### src/rtl/ir_pkg.sv
// Shared NEC IR definitions: FSM encoding and frame timing in 1 us clk cycles.
// Imported by the transmitter and the IR receiver.
package ir_pkg;

    typedef enum logic [2:0] {
        ST_IDLE       = 3'd0,
        ST_LEAD_MARK  = 3'd1,
        ST_LEAD_SPACE = 3'd2,
        ST_BIT_MARK   = 3'd3,
        ST_BIT_SPACE  = 3'd4,
        ST_STOP_MARK  = 3'd5
    } ir_state_t;

    localparam int DUR_W     = 14;
    localparam int BIT_CNT_W = 6;
    localparam int CAR_CNT_W = 5;

    localparam logic [DUR_W-1:0] LEAD_MARK_CYC  = 14'd9000;
    localparam logic [DUR_W-1:0] LEAD_SPACE_CYC = 14'd4500;
    localparam logic [DUR_W-1:0] BIT_MARK_CYC   = 14'd560;
    localparam logic [DUR_W-1:0] ZERO_SPACE_CYC = 14'd560;
    localparam logic [DUR_W-1:0] ONE_SPACE_CYC  = 14'd1690;
    localparam logic [DUR_W-1:0] STOP_MARK_CYC  = 14'd560;
    localparam int               FRAME_BITS     = 32;

    function automatic logic is_mark(input ir_state_t s);
        return (s == ST_LEAD_MARK) || (s == ST_BIT_MARK) || (s == ST_STOP_MARK);
    endfunction

    // IDLE has no timed exit; 1 keeps the terminal-count compare from underflowing.
    function automatic logic [DUR_W-1:0] state_duration(input ir_state_t s, input logic bit_val);
        logic [DUR_W-1:0] d;
        case (s)
            ST_LEAD_MARK:  d = LEAD_MARK_CYC;
            ST_LEAD_SPACE: d = LEAD_SPACE_CYC;
            ST_BIT_MARK:   d = BIT_MARK_CYC;
            ST_BIT_SPACE:  d = bit_val ? ONE_SPACE_CYC : ZERO_SPACE_CYC;
            ST_STOP_MARK:  d = STOP_MARK_CYC;
            default:       d = 14'd1;
        endcase
        return d;
    endfunction

endpackage

### src/rtl/ir_carrier.sv
// IR carrier generator: square wave starting high, held at 0 while disabled.
// enable is the envelope of the coming cycle, so carrier lines up with a registered envelope.
module ir_carrier #(
    parameter int CARRIER_HALF = 13
) (
    input  logic clk,
    input  logic rst_n,
    input  logic enable,
    output logic carrier
);
    import ir_pkg::*;

    localparam logic [CAR_CNT_W-1:0] HALF = CAR_CNT_W'(CARRIER_HALF);
    localparam logic [CAR_CNT_W-1:0] LAST = CAR_CNT_W'(2 * CARRIER_HALF - 1);

    logic [CAR_CNT_W-1:0] r_cnt;
    logic                 r_carrier;

    // Holding the phase at 0 while disabled restarts every mark high.
    always_ff @(posedge clk or negedge rst_n) begin
        if (!rst_n) begin
            r_cnt     <= '0;
            r_carrier <= 1'b0;
        end else if (!enable) begin
            r_cnt     <= '0;
            r_carrier <= 1'b0;
        end else begin
            r_carrier <= (r_cnt < HALF);
            r_cnt     <= (r_cnt == LAST) ? '0 : r_cnt + 1'b1;
        end
    end

    assign carrier = r_carrier;

endmodule

### src/rtl/ir_tx_module.sv
// NEC IR transmitter: leader, 32 payload bits LSB first, stop mark.
// Handshake: start is taken only when busy=0 (including the done cycle); addr/code are captured on that edge.
module ir_tx_module
    import ir_pkg::*;
#(
    parameter int CARRIER_HALF = 13,
    parameter int CARRIER_EN   = 1
) (
    input  logic       clk,
    input  logic       rst_n,
    input  logic       start,
    input  logic [7:0] addr,
    input  logic [7:0] code,
    output logic       busy,
    output logic       done,
    output logic       ir_env,
    output logic       ir_out,
    output ir_state_t  o_state
);

    ir_state_t              r_state;
    ir_state_t              w_next_state;
    logic [DUR_W-1:0]       r_dur_cnt;
    logic [BIT_CNT_W-1:0]   r_bit_cnt;
    logic [FRAME_BITS-1:0]  r_shift;
    logic                   r_env;
    logic                   r_busy;
    logic                   r_done;
    logic [DUR_W-1:0]       w_dur;
    logic                   w_term;
    logic                   w_accept;
    logic                   w_last_bit;
    logic                   w_env_next;
    logic                   w_carrier;

    always_ff @(posedge clk or negedge rst_n) begin
        if (!rst_n) r_state <= ST_IDLE;
        else        r_state <= w_next_state;
    end

    always_comb begin
        w_next_state = r_state;
        w_dur        = state_duration(r_state, r_shift[0]);
        w_term       = (r_dur_cnt == (w_dur - 14'd1));
        w_accept     = (r_state == ST_IDLE) && start;
        w_last_bit   = (r_bit_cnt == BIT_CNT_W'(FRAME_BITS - 1));
        case (r_state)
            ST_IDLE:       if (start)  w_next_state = ST_LEAD_MARK;
            ST_LEAD_MARK:  if (w_term) w_next_state = ST_LEAD_SPACE;
            ST_LEAD_SPACE: if (w_term) w_next_state = ST_BIT_MARK;
            ST_BIT_MARK:   if (w_term) w_next_state = ST_BIT_SPACE;
            ST_BIT_SPACE:  if (w_term) w_next_state = w_last_bit ? ST_STOP_MARK : ST_BIT_MARK;
            ST_STOP_MARK:  if (w_term) w_next_state = ST_IDLE;
            default:                   w_next_state = ST_IDLE;
        endcase
        w_env_next = is_mark(w_next_state);
    end

    // Outputs are registered from the next state so they change cleanly on the edge.
    always_ff @(posedge clk or negedge rst_n) begin
        if (!rst_n) begin
            r_dur_cnt <= '0;
            r_bit_cnt <= '0;
            r_shift   <= '0;
            r_env     <= 1'b0;
            r_busy    <= 1'b0;
            r_done    <= 1'b0;
        end else begin
            r_env  <= w_env_next;
            r_busy <= (w_next_state != ST_IDLE);
            r_done <= (r_state == ST_STOP_MARK) && w_term;

            if (w_next_state != r_state)  r_dur_cnt <= '0;
            else if (r_state != ST_IDLE)  r_dur_cnt <= r_dur_cnt + 1'b1;

            if (w_accept) begin
                r_shift   <= {~code, code, ~addr, addr};
                r_bit_cnt <= '0;
            end else if ((r_state == ST_BIT_SPACE) && w_term) begin
                r_shift   <= r_shift >> 1;
                r_bit_cnt <= r_bit_cnt + 1'b1;
            end
        end
    end

    ir_carrier #(
        .CARRIER_HALF(CARRIER_HALF)
    ) u_carrier (
        .clk    (clk),
        .rst_n  (rst_n),
        .enable (w_env_next),
        .carrier(w_carrier)
    );

    // The carrier is already forced low outside marks, so it is the gated LED drive.
    assign ir_out  = (CARRIER_EN != 0) ? w_carrier : r_env;
    assign ir_env  = r_env;
    assign busy    = r_busy;
    assign done    = r_done;
    assign o_state = r_state;

endmodule

### config.mk
export PLATFORM = ihp-sg13g2
export DESIGN_NAME = ir_tx_module
export DESIGN_NICKNAME = d
export VERILOG_FILES = /design/src/rtl/ir_pkg.sv /design/src/rtl/ir_carrier.sv /design/src/rtl/ir_tx_module.sv
export SDC_FILE = /design/constraint.sdc
export NUM_CORES = 1
export LEC_CHECK = 0
export BUFFER_PORTS_ARGS = -buffer_cell sg13g2_buf_2
export CAP_MARGIN = 25
export CELL_PAD_IN_SITES_DETAIL_PLACEMENT = 1
export CELL_PAD_IN_SITES_GLOBAL_PLACEMENT = 1
export CORE_MARGIN = 22
export CORE_UTILIZATION = 52
export DETAILED_ROUTE_END_ITERATION = 7
export PLACE_DENSITY_LB_ADDON = 0.1
export SKIP_CTS_REPAIR_TIMING = 1
export SLEW_MARGIN = 40
export SYNTH_ARGS = -nofsm -noshare
export SYNTH_HDL_FRONTEND = slang
export SYNTH_SLANG_ARGS = --single-unit
### constraint.sdc
create_clock -name clk -period 2.8 [get_ports clk]
set_input_delay 0.14 -clock clk [delete_from_list [all_inputs] [get_ports clk]]
set_output_delay 0.14 -clock clk [all_outputs]
set_load 0.02 [all_outputs]
## After elaboration in Yosys (flattened, before gate mapping)

Cells that the tools add are included.

| operators by class | value |
|---|---|
| eq/ne operators | 12 |
| $lt $le $gt $ge | 1 |
| bitwise operators | 2 |
| $add $sub $neg | 4 |
| multiplexer cells | 19 |
| reduce and logical (&&, ||, !) cells | 11 |

Operators with widths:

| operator | number |
|---|---|
| $mux 32 | 2 |
| $pmux 14 s4 | 1 |
| $mux 14 | 2 |
| $mux 3 | 7 |
| $pmux 3 s6 | 1 |
| $not 8->8 | 2 |
| $add 14x1->14 const B | 1 |
| $eq 14x14->1 | 1 |
| $sub 14x1->14 const B | 1 |
| $mux 6 | 2 |
| $mux 11 | 1 |
| $mux 5 | 2 |
| $eq 3x2->1 const B | 3 |
| $eq 3x3->1 const B | 3 |
| $add 6x1->6 const B | 1 |
| $eq 3x1->1 const B | 2 |
| $eq 6x5->1 const B | 1 |
| $reduce_bool 3->1 | 2 |
| $add 5x1->5 const B | 1 |
| $eq 5x5->1 const B | 1 |
| $lt 5x4->1 const B | 1 |
| $reduce_bool 2->1 | 2 |
| $logic_and 1x1->1 | 3 |
| $logic_not 3->1 | 1 |
| 4 further kinds | 5 |

| storage, ports and cells | value |
|---|---|
| bits of input ports | 19 |
| word-level logic and storage cells | 58 |
| flip-flop bits (word level) | 64 |

## Longest topological paths before layout

Gate-level depths: netlist of run 1.

| depth | value |
|---|---|
| depth in word-level cells | 11 |
| mapped depth | 10 |
| depth with buffers taken out | 7 |

## Modules after synthesis

From an unflattened synthesis of run 1, not the netlist that was laid out.

| second synthesis, totals | value |
|---|---|
| cells, all modules | 450 |
| area total of the unflattened synthesis | 6813.0 um^2 |

Modules (own cells, without submodules):

| module | cells an instance | instances | area an instance (um^2) |
|---|---|---|---|
| ir_tx_module | 415 | 1 | 6185.2 |
| ir_carrier | 35 | 1 | 627.8 |

## Worst setup path before layout of run 1

OpenSTA, ideal clock, no wires.

| timing | value |
|---|---|
| path type | reg2reg |
| start point | register r_state[1], in the netlist o_state[1] |
| end point | register r_bit_cnt[4] |
| stages on the path, launching flop included | 11 |
| arrival time | 1.429 ns |
| required time | 2.680 ns |
| path slack | 1.251 ns |
| buffers on the path | 3 |
| library setup time | 0.120 ns |
| clock period less this slack | 1.549 ns |
| cells stage by stage | dfrbpq_1 buf_8 nand2b_1 nor3_1 a221oi_1 nor4_2 and4_1 buf_2 buf_2 nand4_1 nand2b_1 |

| between the ends | value |
|---|---|
| word-level cells in the longest chain between the ends | 7 |
| elaborated cells between the ends (all ways) | 14 |
| those cells by class | add/sub: 1; eq/ne: 6; mux: 2; reduce/logical: 5 |

RTL lines:

| what | line | source |
|---|---|---|
| from (decl) | ir_tx_module.sv:21 | `ir_state_t r_state;` |
| from (signal assigned) | ir_tx_module.sv:38 | `else r_state <= w_next_state;` |
| $eq 3x3->1 / $eq 3x2->1 (equally long branches) | ir_pkg.sv:33 | `case (s)` |
| $reduce_or 2->1 (no line) | - |  |
| $pmux 14 s4 | ir_pkg.sv:33 |  |
| $sub 14x1->14 | ir_tx_module.sv:44 | `w_term = (r_dur_cnt == (w_dur - 14'd1));` |
| $eq 14x14->1 | ir_tx_module.sv:44 |  |
| $logic_and 1x1->1 | ir_tx_module.sv:79 | `end else if ((r_state == ST_BIT_SPACE) && w_term) begin` |
| $reduce_bool 2->1 (no line) | - |  |
| to (signal assigned) | ir_tx_module.sv:81 | `r_bit_cnt <= r_bit_cnt + 1'b1;` |
| to (decl) | ir_tx_module.sv:24 | `logic [BIT_CNT_W-1:0] r_bit_cnt;` |

Parallel ways exist; a longest one is shown, timed or not.
A chain may end at the register's enable or synchronous reset.

## Worst setup path in the final report of run 1

| timing | value |
|---|---|
| start point | register r_state[1], in the netlist o_state[1] |
| end point | register r_shift[12] |

| between the ends | value |
|---|---|
| word-level cells in the longest chain between the ends | 7 |
| elaborated cells between the ends (all ways) | 14 |
| those cells by class | add/sub: 1; eq/ne: 6; mux: 2; reduce/logical: 5 |

RTL lines:

| what | line | source |
|---|---|---|
| $eq 3x3->1 / $eq 3x2->1 (equally long branches) | ir_pkg.sv:33 |  |
| $reduce_or 2->1 (no line) | - |  |
| $pmux 14 s4 | ir_pkg.sv:33 |  |
| $sub 14x1->14 | ir_tx_module.sv:44 |  |
| $eq 14x14->1 | ir_tx_module.sv:44 |  |
| $logic_and 1x1->1 | ir_tx_module.sv:79 |  |
| $reduce_bool 2->1 (no line) | - |  |
| to (signal assigned) | ir_tx_module.sv:77 | `r_shift <= {~code, code, ~addr, addr};` |
| to (signal assigned) | ir_tx_module.sv:80 | `r_shift <= r_shift >> 1;` |
| to (decl) | ir_tx_module.sv:25 | `logic [FRAME_BITS-1:0] r_shift;` |

Parallel ways exist; a longest one is shown, timed or not.

==> impl_metrics.yaml, run 1 <==
outcome:
  outcome: "complete, but fails checks"
  violations: "fanout limit"
power_and_ir_drop:
  report.power.total_mw: 1.88
  switching_share_pct: 14.7
  ir_drop_mv: 3.24
  leakagePower_nw: 276
  seq_power_share_pct: 61.4
  p_int_mw: 1.60
  p_per_area_mw_per_mm2: 267
  p_clk_share_pct: 36.5
  p_switching_uw: 276
  pwr-share-comb_pct: 2.1
place:
  portBuffers: 25
  gp_congestion: 0.491
  place_inst: 428
  postPlaceCellArea_sq_mm: 0.00643
  hpwl_um: 8580
  pre_cts_ws_ns: 0.641
timing:
  relSlewSlack_pct: 80.3
  fmax_mhz: 460
  rsz0062_at_grt: "false"
  finalClockSkew_ns: 0.00407
  drv_fanout: 1
  setup_viol: 0
  finalSetupTns_ns: 0
  slew_viol_final: 0
  hold_viol_final: 0
  setup_slack_ns: 0.626
  min_period_ns: 2.17
  worst_pin_slew_ns: 0.495
  post-route-period-util_pct: 77.7
layout:
  fin_nets: 479
  instances_no_fill: 459
  fin_area_sq_mm: 0.00704
  area_delta_synth_final_pct: 14.2
  diodes: 0
  drive_gt1_share_pct: 9.80
floorplan:
  io_pins: 26
  die_h_um: 153
  die_w_um: 153
  start_util_pct: 53.7
  std_cell_rows: 28
  dieArea_sq_mm: 0.0234
  taps: 0
  coreArea_sq_mm: 0.0115
synthesis:
  yosys.area.top_type_share_pct: 50.1
  yosysWarnings: 1
  synthSimpleGateAreaFrac_pct: 26.7
  synthesis.area_sq_mm: 0.00616
  synth_flop_cell: "dfrbpq_1"
  synth_compound_area_share_pct: 12.4
  synth-xor-area-share_pct: 3.77
  synth_top_area_cell: "dfrbpq_1"
  synth_comb_area_leader: "simple AND/OR/NAND/NOR gates"
  synth_cells: 386
  syn_nets: 405
  ys_top_cells_by_area: "dfrbpq_1 50%, nand3_1 6.9%, nand2_1 4.4%"
  synth_area_per_cell_sq_um: 16.0
  muxShareOfSynthArea_pct: 1.18
  ys_types: 31
  seq_area_frac_synth_pct: 50.1
  ys_ff_latch: 63
flow_run:
  drv_cap: 0
routing:
  ant_nets: 0
  via_per_inst: 6.59
  wl_per_cell_um: 26.1
  drt-initial-drc-count: 99
  drc_errors: 0
  dr.pass1.iters: 4
  via_count: 3023
  wl_um: 12000
critical_path:
  crit_chain: "buf_1 -> buf_1 -> nor2_2 -> a221oi_1 -> o21ai_1 -> nor4_2 -> and4_1 -> buf_1 -> buf_1 -> buf_1 -> nand3_1 -> nand3_1"
  crit_fanout: 8
  critPathRequiredTime_ns: 3.01
  cp.arrival_ns: 2.38
  endpoint_kind: "flop"
  cp_num_buf_inv: 5
  critPathKind: "reg2reg"
  cp_top_family: "simple AND/OR/NAND/NOR gates"
  cp_slowest_cell: "and4_1"
  worstReg2RegStart: "o_state[1]"
  cp_slowest_stage_delay_ns: 0.31
  cpMostUsedCell: "buf_1"
  cp-start-kind: "flop"
  critPathLaunch: "o_state[1]"
clocking:
  clkLatencyLatePin_ns: 0.33
  cts.clk_slew.worst_paths_ns: 0.03
  cts-htree-levels: 4
  cts_buffer_depth: 2
  cts_made_buffers: 17
  tritoncts: "built"
  clkSinkCount: 63
  root_buffer: "buf_4"
global_route:
  grt_pass1_vias: 3088
  grt-ovfl-total: 0
  track_usage_pct: 7.02
  grt_start_max_net_pins: 17
  antenna_found_initial: 0
  grt_pass1_wl_um: 19100
worst_hold_path:
  hp-start: "addr[4]"
  hold_class: "in2reg"
-- sequential cells by signal, indices dropped and copies added, names as in the netlist --
register,count
r_shift,32
ir_env,1
u_carrier.carrier,1
r_bit_cnt,6
u_carrier.r_cnt,5
done,1
r_dur_cnt,14
o_state,2
busy,1
-- worst paths after layout --
kind,cells after the start,slack [ns],endpoint
min in group asynchronous,1,0.02,r_shift[21]
min reg2reg,2,0.30,r_shift[14]
max in group asynchronous,4,1.97,done
min,3,0.008,r_shift[4]
max reg2reg,12,0.63,r_shift[12]
max,12,0.63,r_shift[12]
-- logic make-up after synthesis --
group | count (synthesis)
mux | 4
xor+xnor | 16
simple gates | 183
flops | 63
buf+inv | 43
compound gates | 77
-- metal layers --
| metal | wire length [um] | up-vias | global-route usage (%) |
|---|---|---|---|
| Metal5 | 1 | - | 0 |
| Metal4 | 241 | 2 | 0 |
| Metal3 | 4960 | 58 | 10.5 |
| Metal2 | 6780 | 1412 | 18.5 |
| Metal1 | - | 1551 | - |
-- synthesized netlist by cell type, drive strengths merged (5+ instances only) --
| cell | number |
|---|---|
| xor2 | 9 |
| a221oi | 5 |
| nand3b | 6 |
| nand3 | 47 |
| inv | 16 |
| a22oi | 20 |
| buf | 27 |
| nor2b | 11 |
| o21ai | 24 |
| nand2 | 37 |
| nor3 | 14 |
| a21oi | 28 |
| nand2b | 12 |
| dfrbpq | 63 |
| nor2 | 31 |
| and4 | 5 |
| xnor2 | 7 |
-- power by group through the flow --
stage | registers [mW] | clock network, mW | logic, mW
after global placement | 1.17 | 0 | 0.0277
final | 1.15 | 0.687 | 0.0394
after CTS | 1.15 | 0.696 | 0.0285
after floorplan | 1.17 | 0 | 0.00252
after detailed placement | 1.17 | 0 | 0.0284
after global routing | 1.15 | 0.733 | 0.0428
-- worst reg2reg max path: stages (launching register included) --
cell and delay [ns]:
dfrbpq_1 0.19, buf_1 0.14, buf_1 0.18, nor2_2 0.06, a221oi_1 0.13, o21ai_1 0.09, nor4_2 0.27, and4_1 0.31
buf_1 0.14, buf_1 0.14, buf_1 0.18, nand3_1 0.14, nand3_1 0.07
-- cells in the final DEF (no fill, tap or decap) --
cell type | Yosys | routed
dlygate4sd3_1 | 0 | 13
nand2_1 | 37 | 37
xnor2_1 | 7 | 7
nand4_1 | 4 | 4
and3_1 | 2 | 2
or4_1 | 1 | 1
nor4_2 | 1 | 1
inv_1 | 16 | 17
a221oi_1 | 5 | 5
nor2_1 | 30 | 30
or2_1 | 3 | 3
and4_1 | 5 | 5
nor4_1 | 2 | 2
dfrbpq_1 | 63 | 63
xor2_1 | 9 | 9
a21oi_1 | 28 | 28
or3_1 | 3 | 3
nor2_2 | 1 | 1
buf_4 | 5 | 1
nor3_2 | 1 | 1
nand3b_1 | 6 | 6
o21ai_1 | 24 | 24
nor2b_1 | 11 | 11
buf_2 | 8 | 25
a22oi_1 | 20 | 20
buf_1 | 12 | 44
buf_8 | 2 | 16
nor3_1 | 13 | 13
nand2b_1 | 12 | 12
and2_1 | 4 | 4
mux2_1 | 4 | 4
nand3_1 | 47 | 47
-- cell type report --
cell class | instances | area, sq um
Fill cell | 746 | 4440
Sequential cell | 63 | 3090
Multi-Input combinational cell | 280 | 2710
Timing Repair Buffer | 82 | 758
Clock buffer | 17 | 392
Inverter | 16 | 87.1
Clock inverter | 1 | 5.44
-- metrics by stage --
| step | hold WS [ns] | utilization, % |
|---|---|---|
| final | 0.00754 | 61.3 |
| after CTS | -0.0578 | 59.5 |
| after global routing | 0.000629 | 61.3 |
| after floorplan | 0.219 | - |
| after detailed placement | 0.288 | 56.0 |
| after global placement | 0.279 | 56.0 |
Note: power is estimated with default switching activity, not from simulation.
==> inputs of run 2 (changes only) <==
--- a/config.mk
+++ b/config.mk
@@ -5,12 +5,13 @@
 export SDC_FILE = /design/constraint.sdc
 export NUM_CORES = 1
 export LEC_CHECK = 0
+export ABC_AREA = 1
 export BUFFER_PORTS_ARGS = -buffer_cell sg13g2_buf_2
 export CAP_MARGIN = 25
 export CELL_PAD_IN_SITES_DETAIL_PLACEMENT = 1
 export CELL_PAD_IN_SITES_GLOBAL_PLACEMENT = 1
 export CORE_MARGIN = 22
-export CORE_UTILIZATION = 52
+export CORE_UTILIZATION = 47
 export DETAILED_ROUTE_END_ITERATION = 7
 export PLACE_DENSITY_LB_ADDON = 0.1
 export SKIP_CTS_REPAIR_TIMING = 1
==> constraint.sdc (replaced) <==
create_clock -name clk -period 2.3 [get_ports clk]
set_input_delay 0.115 -clock clk [delete_from_list [all_inputs] [get_ports clk]]
set_output_delay 0.115 -clock clk [all_outputs]
set_load 0.02 [all_outputs]
==> run 2 against run 1 <==
Compared with the run above: the flow still finishes with violations (fanout limit); design area is 1.2% lower; clock skew is 0.0036 ns higher; synthesized cell count is 13% higher; cell count is 8.7% higher; critical path depth is 5 higher; hold slack better by 0.0099 ns; global-route usage is 0.69 points lower; sequential power is 23% higher; combinational power is 25% lower; count of clock-buffer cells in the layout stayed put; highest routed layer is now Metal4; via count is 4.5% lower; register-to-register slack worse by 0.38 ns.
==> impl_metrics.yaml, run 2 <==
outcome:
  outcome: "complete, but fails checks"
  violations: "fanout limit"
layout:
  diodes: 0
  fin_nets: 519
  final_cell_mix: "98 x nand2_1, 63 x dfrbpq_1, 59 x nor2_1"
  fin_area_sq_mm: 0.00695
  final_common_cell: "nand2_1"
  filler_cell_count: 939
  area_delta_synth_final_pct: 12.1
  reg_top3: "r_shift: 32 flops, r_dur_cnt: 14 flops, r_bit_cnt: 6 flops"
  largest_register_ffs: 32
  drive_gt1_share_pct: 13.2
  regMostFlops: "r_shift"
clocking:
  tritoncts: "built"
  cts_made_buffers: 17
  cts-htree-levels: 4
  clkSinkCount: 63
  root_buffer: "buf_4"
  cts_buffer_depth: 2
  clkLatencyLatePin_ns: 0.34
  cts.clk_slew.worst_paths_ns: 0.03
synthesis:
  synth_cells: 437
  syn_nets: 456
  muxShareOfSynthArea_pct: 0.293
  ys_ff_latch: 63
  yosysWarnings: 1
  synthesis.area_sq_mm: 0.00620
  seq_area_frac_synth_pct: 49.8
  synth_top_cells_by_count: "98 x nand2_1, 63 x dfrbpq_1, 59 x nor2_1, 43 x o21ai_1, 40 x inv_1"
  synthSimpleGateAreaFrac_pct: 29.6
  ys_top_cells_by_area: "dfrbpq_1 50%, nand2_1 11%, nor2_1 6.9%"
  synth_flop_cell: "dfrbpq_1"
  synth_area_per_cell_sq_um: 14.2
  synth_compound_area_share_pct: 11.8
  yosys.area.top_type_share_pct: 49.8
  synth-xor-area-share_pct: 2.81
  yosysMostFrequentCell: "nand2_1"
  synth_comb_area_leader: "simple AND/OR/NAND/NOR gates"
  ys_types: 27
  synth_top_area_cell: "dfrbpq_1"
routing:
  wl_per_cell_um: 22.6
  ant_nets: 0
  drc_errors: 0
  drt-initial-drc-count: 99
  dr.pass1.iters: 4
  via_count: 2887
  via_per_inst: 5.79
  wl_um: 11300
timing:
  slew_viol_final: 0
  fmax_mhz: 488
  worst_pin_slew_ns: 0.266
  setup_viol: 0
  rsz0062_at_grt: "false"
  post-route-period-util_pct: 89.2
  drv_fanout: 1
  finalSetupTns_ns: 0
  finalClockSkew_ns: 0.00771
  min_period_ns: 2.05
  relSlewSlack_pct: 89.4
  hold_viol_final: 0
power_and_ir_drop:
  p_per_area_mw_per_mm2: 329
  leakagePower_nw: 357
  ir_drop_mv: 4.55
critical_path:
  cp_slowest_stage_delay_ns: 0.28
  cpMostUsedCell: "nand2_1"
  timing.rr.end: "r_dur_cnt[3]"
  cp_top_family: "simple AND/OR/NAND/NOR gates"
  cp.arrival_ns: 2.26
  r2r_cells: 17
  crit_fanout: 8
  critPathRequiredTime_ns: 2.51
  cp_num_buf_inv: 3
  critPathKind: "reg2reg"
  endpoint_kind: "flop"
  cp-start-kind: "flop"
  r2r_slack_ns: 0.25
  cp_slowest_cell: "dfrbpq_1"
  worstReg2RegStart: "o_state[1]"
  crit_chain: "inv_4 -> nand2_2 -> buf_1 -> nor3_1 -> nor2b_1 -> nor2_1 -> nand2_1 -> nor2_1 -> nand2_1 -> nand2_1 -> nand3_1 -> nand2_2 -> nand2_1 -> nand2_1 -> nand2_2 -> buf_2 -> nor2b_1"
worst_hold_path:
  hold_class: "in2reg"
  min_to: "r_shift[30]"
  hp-start: "code[6]"
  hold_depth: 4
floorplan:
  start_util_pct: 47.7
  std_cell_rows: 30
  dieArea_sq_mm: 0.0252
  die_h_um: 159
  taps: 0
  coreArea_sq_mm: 0.0130
  io_pins: 26
  die_w_um: 159
flow_run:
  drv_cap: 0
place:
  portBuffers: 25
  hpwl_um: 8660
  gp_congestion: 0.501
  postPlaceCellArea_sq_mm: 0.00653
global_route:
  track_usage_pct: 6.33
  antenna_found_initial: 0
  grt_start_max_net_pins: 17
  grt_pass1_wl_um: 18600
  grt_pass1_vias: 3159
  grt-ovfl-total: 0
run 2: cell types whose count changed after synthesis, sizes merged, moves of 13 or more:
cell,before,now
nand3,47,13
buf,27,14
a22oi,20,0
nor2,31,63
o21ai,24,43
nand2,37,104
inv,16,42
run 2: metal layers:
layer	track usage [%]	up-vias	wire length [um]
Metal3	9.98	17	4900
Metal5	0	-	0
Metal2	16.1	1298	6240
Metal1	-	1572	-
Metal4	0	0	140
run 2: area by class of cell:
cell class	count	area, sq um	area share, %
Sequential cell	63	3090	44.4
Multi-Input combinational cell	318	2760	39.6
Timing Repair Buffer	58	479	6.89
Clock buffer	17	392	5.64
Inverter	42	236	3.39
Clock inverter	1	5.44	0.0783
run 2: worst max-delay path by stage:
stage,from,to,cells after the start
floorplan,o_state[2],r_dur_cnt[10],17
global placement,o_state[2],r_shift[19],15
detailed placement,o_state[2],r_shift[28],15
CTS,o_state[2],r_shift[28],15
global route,o_state[1],r_shift[19],16
finish,o_state[1],r_dur_cnt[3],17
run 2: per-stage QoR:
| step | setup slack, ns | hold WS [ns] | cells | utilization (%) | power (mW) |
|---|---|---|---|---|---|
| 6_report | 0.249 | 0.0175 | 499 | 53.5 | 2.29 |
| 3_3_place_gp | 0.317 | 0.274 | 478 | 50.2 | 1.47 |
| 2_1_floorplan | 0.734 | 0.212 | 437 | - | 1.44 |
| 3_5_place_dp | 0.229 | 0.285 | 478 | 50.2 | 1.47 |
| 5_1_grt | 0.0360 | 0.00457 | 499 | 53.5 | 2.35 |
| 4_1_cts | 0.203 | -0.00952 | 496 | 53.2 | 2.30 |
run 2: cell families (layout without fill, tap and decap cells):
| logic type | after synthesis | in the layout |
|---|---|---|
| flops | 63 | 63 |
| simple gates | 226 | 226 |
| buf+inv | 56 | 118 |
| mux | 1 | 1 |
| compound gates | 79 | 79 |
| xor+xnor | 12 | 12 |
run 2: worst reg2reg max path: cells and delay by family (launching register included):
kind,cells,stage delay (ns)
AND/OR/NAND/NOR,14,1.32
buffers and inverters,3,0.34
flip-flops,1,0.28
run 2: report_power, final:
part | internal (mW) | switching [mW]
sequential | 1.42 | 0
clock | 0.525 | 0.308
combinational | 0.0120 | 0.0176
total | 1.96 | 0.326
==> inputs of run 3 (changes only) <==
--- a/config.mk
+++ b/config.mk
@@ -13,7 +13,7 @@
 export CORE_MARGIN = 22
 export CORE_UTILIZATION = 47
 export DETAILED_ROUTE_END_ITERATION = 7
-export PLACE_DENSITY_LB_ADDON = 0.1
+export PLACE_DENSITY_LB_ADDON = 0.25
 export SKIP_CTS_REPAIR_TIMING = 1
 export SLEW_MARGIN = 40
 export SYNTH_ARGS = -nofsm -noshare
==> run 3 against run 2 <==
Compared with the run above: the run still ends with fanout limit unresolved; critical path depth fell by 2; sequential power barely moved; count of clock-buffer cells in the layout did not move; maximum frequency rose by 0.91%; non-clock buffer count rose by 1; first-iteration DRC count fell by 24%; power fell by 0.33%; die area did not move; global-route usage fell by 0.074 points; sequential share of layout area fell by 0.13 points; combinational power rose by 3%.
==> impl_metrics.yaml, run 3 (synthesized netlist as in run 2, its figures left out) <==
critical_path:
  critPathRequiredTime_ns: 2.49
  cp.arrival_ns: 2.22
  cp_num_buf_inv: 3
  cp_top_family: "simple AND/OR/NAND/NOR gates"
  endpoint_kind: "flop"
  cp_slowest_cell: "dfrbpq_1"
  cp_slowest_stage_delay_ns: 0.28
  crit_chain: "nand2_2 -> nor2_2 -> nand2_1 -> nand2_1 -> nand2_1 -> nor2_1 -> nand2_1 -> nor2_2 -> nand2_2 -> nand2_2 -> buf_1 -> buf_1 -> buf_1 -> nand2_1 -> o21ai_1"
  cpMostUsedCell: "nand2_1"
  critPathKind: "reg2reg"
  cp-start-kind: "flop"
  crit_fanout: 8
routing:
  dr_wl_metal3_um: 4920
  wl_um: 11100
  highest_layer: "Metal4"
  wl_metal2_um: 6080
  ant_nets: 0
  dr_wl_metal4_um: 68
  via_per_inst: 5.76
  wl_per_cell_um: 22.1
  dr.pass1.iters: 6
  drc_errors: 0
  drt-initial-drc-count: 75
  via_count: 2882
layout:
  final_common_cell: "nand2_1"
  final_cell_mix: "98 x nand2_1, 63 x dfrbpq_1, 59 x nor2_1"
  diodes: 0
  drive_gt1_share_pct: 13.0
  reg_top3: "r_shift: 32 flops, r_dur_cnt: 14 flops, r_bit_cnt: 6 flops"
  fin_nets: 520
  regMostFlops: "r_shift"
  instances_no_fill: 500
  area_delta_synth_final_pct: 12.5
  largest_register_ffs: 32
floorplan:
  dieArea_sq_mm: 0.0252
  die_w_um: 159
  io_pins: 26
  coreArea_sq_mm: 0.0130
  std_cell_rows: 30
  taps: 0
  die_h_um: 159
  start_util_pct: 47.7
place:
  hpwl_um: 8730
  portBuffers: 25
  place_inst: 480
  gp_congestion: 0.505
outcome:
  violations: "fanout limit"
  outcome: "complete, but fails checks"
timing:
  min_period_ns: 2.03
  hold_viol_final: 0
  relSlewSlack_pct: 91.1
  finalSetupTns_ns: 0
  slew_viol_final: 0
  finalClockSkew_ns: 0.00770
  worst_pin_slew_ns: 0.224
  post-route-period-util_pct: 88.4
  setup_viol: 0
  drv_fanout: 1
  fmax_mhz: 492
  rsz0062_at_grt: "false"
global_route:
  grt_pass1_vias: 3130
  grt_start_max_net_pins: 17
  grt_pass1_wl_um: 18400
  antenna_found_initial: 0
  track_usage_pct: 6.26
  grt-ovfl-total: 0
clocking:
  cts_buffer_depth: 2
  tritoncts: "built"
  clkLatencyLatePin_ns: 0.33
  root_buffer: "buf_4"
  cts.clk_slew.worst_paths_ns: 0.03
  cts_made_buffers: 17
  clkSinkCount: 63
  cts-htree-levels: 4
flow_run:
  drv_cap: 0
power_and_ir_drop:
  p_per_area_mw_per_mm2: 327
  ir_drop_mv: 4.72
  leakagePower_nw: 359
worst_hold_path:
  hold_class: "in2reg"
run 3: stage by stage:
step | power [mW] | cell area, sq um | setup slack [ns] | hold WS, ns | util [%]
final | 2.28 | 6970 | 0.268 | 0.0223 | 53.6
after global routing | 2.35 | 6970 | 0.0532 | 0.00953 | 53.6
after CTS | 2.30 | 6940 | 0.254 | -0.0173 | 53.4
after detailed placement | 1.47 | 6540 | 0.296 | 0.282 | 50.3
after global placement | 1.47 | 6540 | 0.332 | 0.277 | 50.3
after floorplan | 1.44 | 6200 | 0.734 | 0.212 | -
run 3: layout make-up:
cell class	count	area [sq um]
fill	929	6030
sequential	63	3090
multi-input combinational	318	2760
timing repair buffer	59	499
clock buffer	17	392
inverter	42	236
clock inverter	1	5.44
run 3: worst reg2reg max path, delay by kind of cell, from the launching register on:
| family | cells | stage delay, ns |
|---|---|---|
| AO/OA/AOI/OAI | 1 | 0.05 |
| buffers and inverters | 3 | 0.53 |
| flip-flops | 1 | 0.28 |
| AND/OR/NAND/NOR | 11 | 1.04 |
run 3: final timing paths:
kind | endpoint | cells after the start | slack, ns | from
setup / recovery | r_shift[19] | 15 | 0.27 | o_state[2]
hold / removal | r_shift[30] | 4 | 0.02 | code[6]
setup reg to reg | r_shift[19] | 15 | 0.27 | o_state[2]
hold reg to reg | u_carrier.r_cnt[0] | 1 | 0.29 | u_carrier.r_cnt[0]
max in group asynchronous | done | 5 | 1.22 | rst_n
min in group asynchronous | r_shift[6] | 2 | 0.36 | rst_n
run 3: metal layers:
layer	global-route usage [%]	up-vias
Metal1	-	1572
Metal2	15.6	1294
Metal3	10.1	16
Metal4	0	0
Metal5	0	-
run 3: power breakdown:
group / total (mW) / switching, mW / internal [mW]
Clock: 0.824 / 0.300 / 0.524
Combinational: 0.0304 / 0.0175 / 0.0129
Sequential: 1.42 / 0 / 1.42
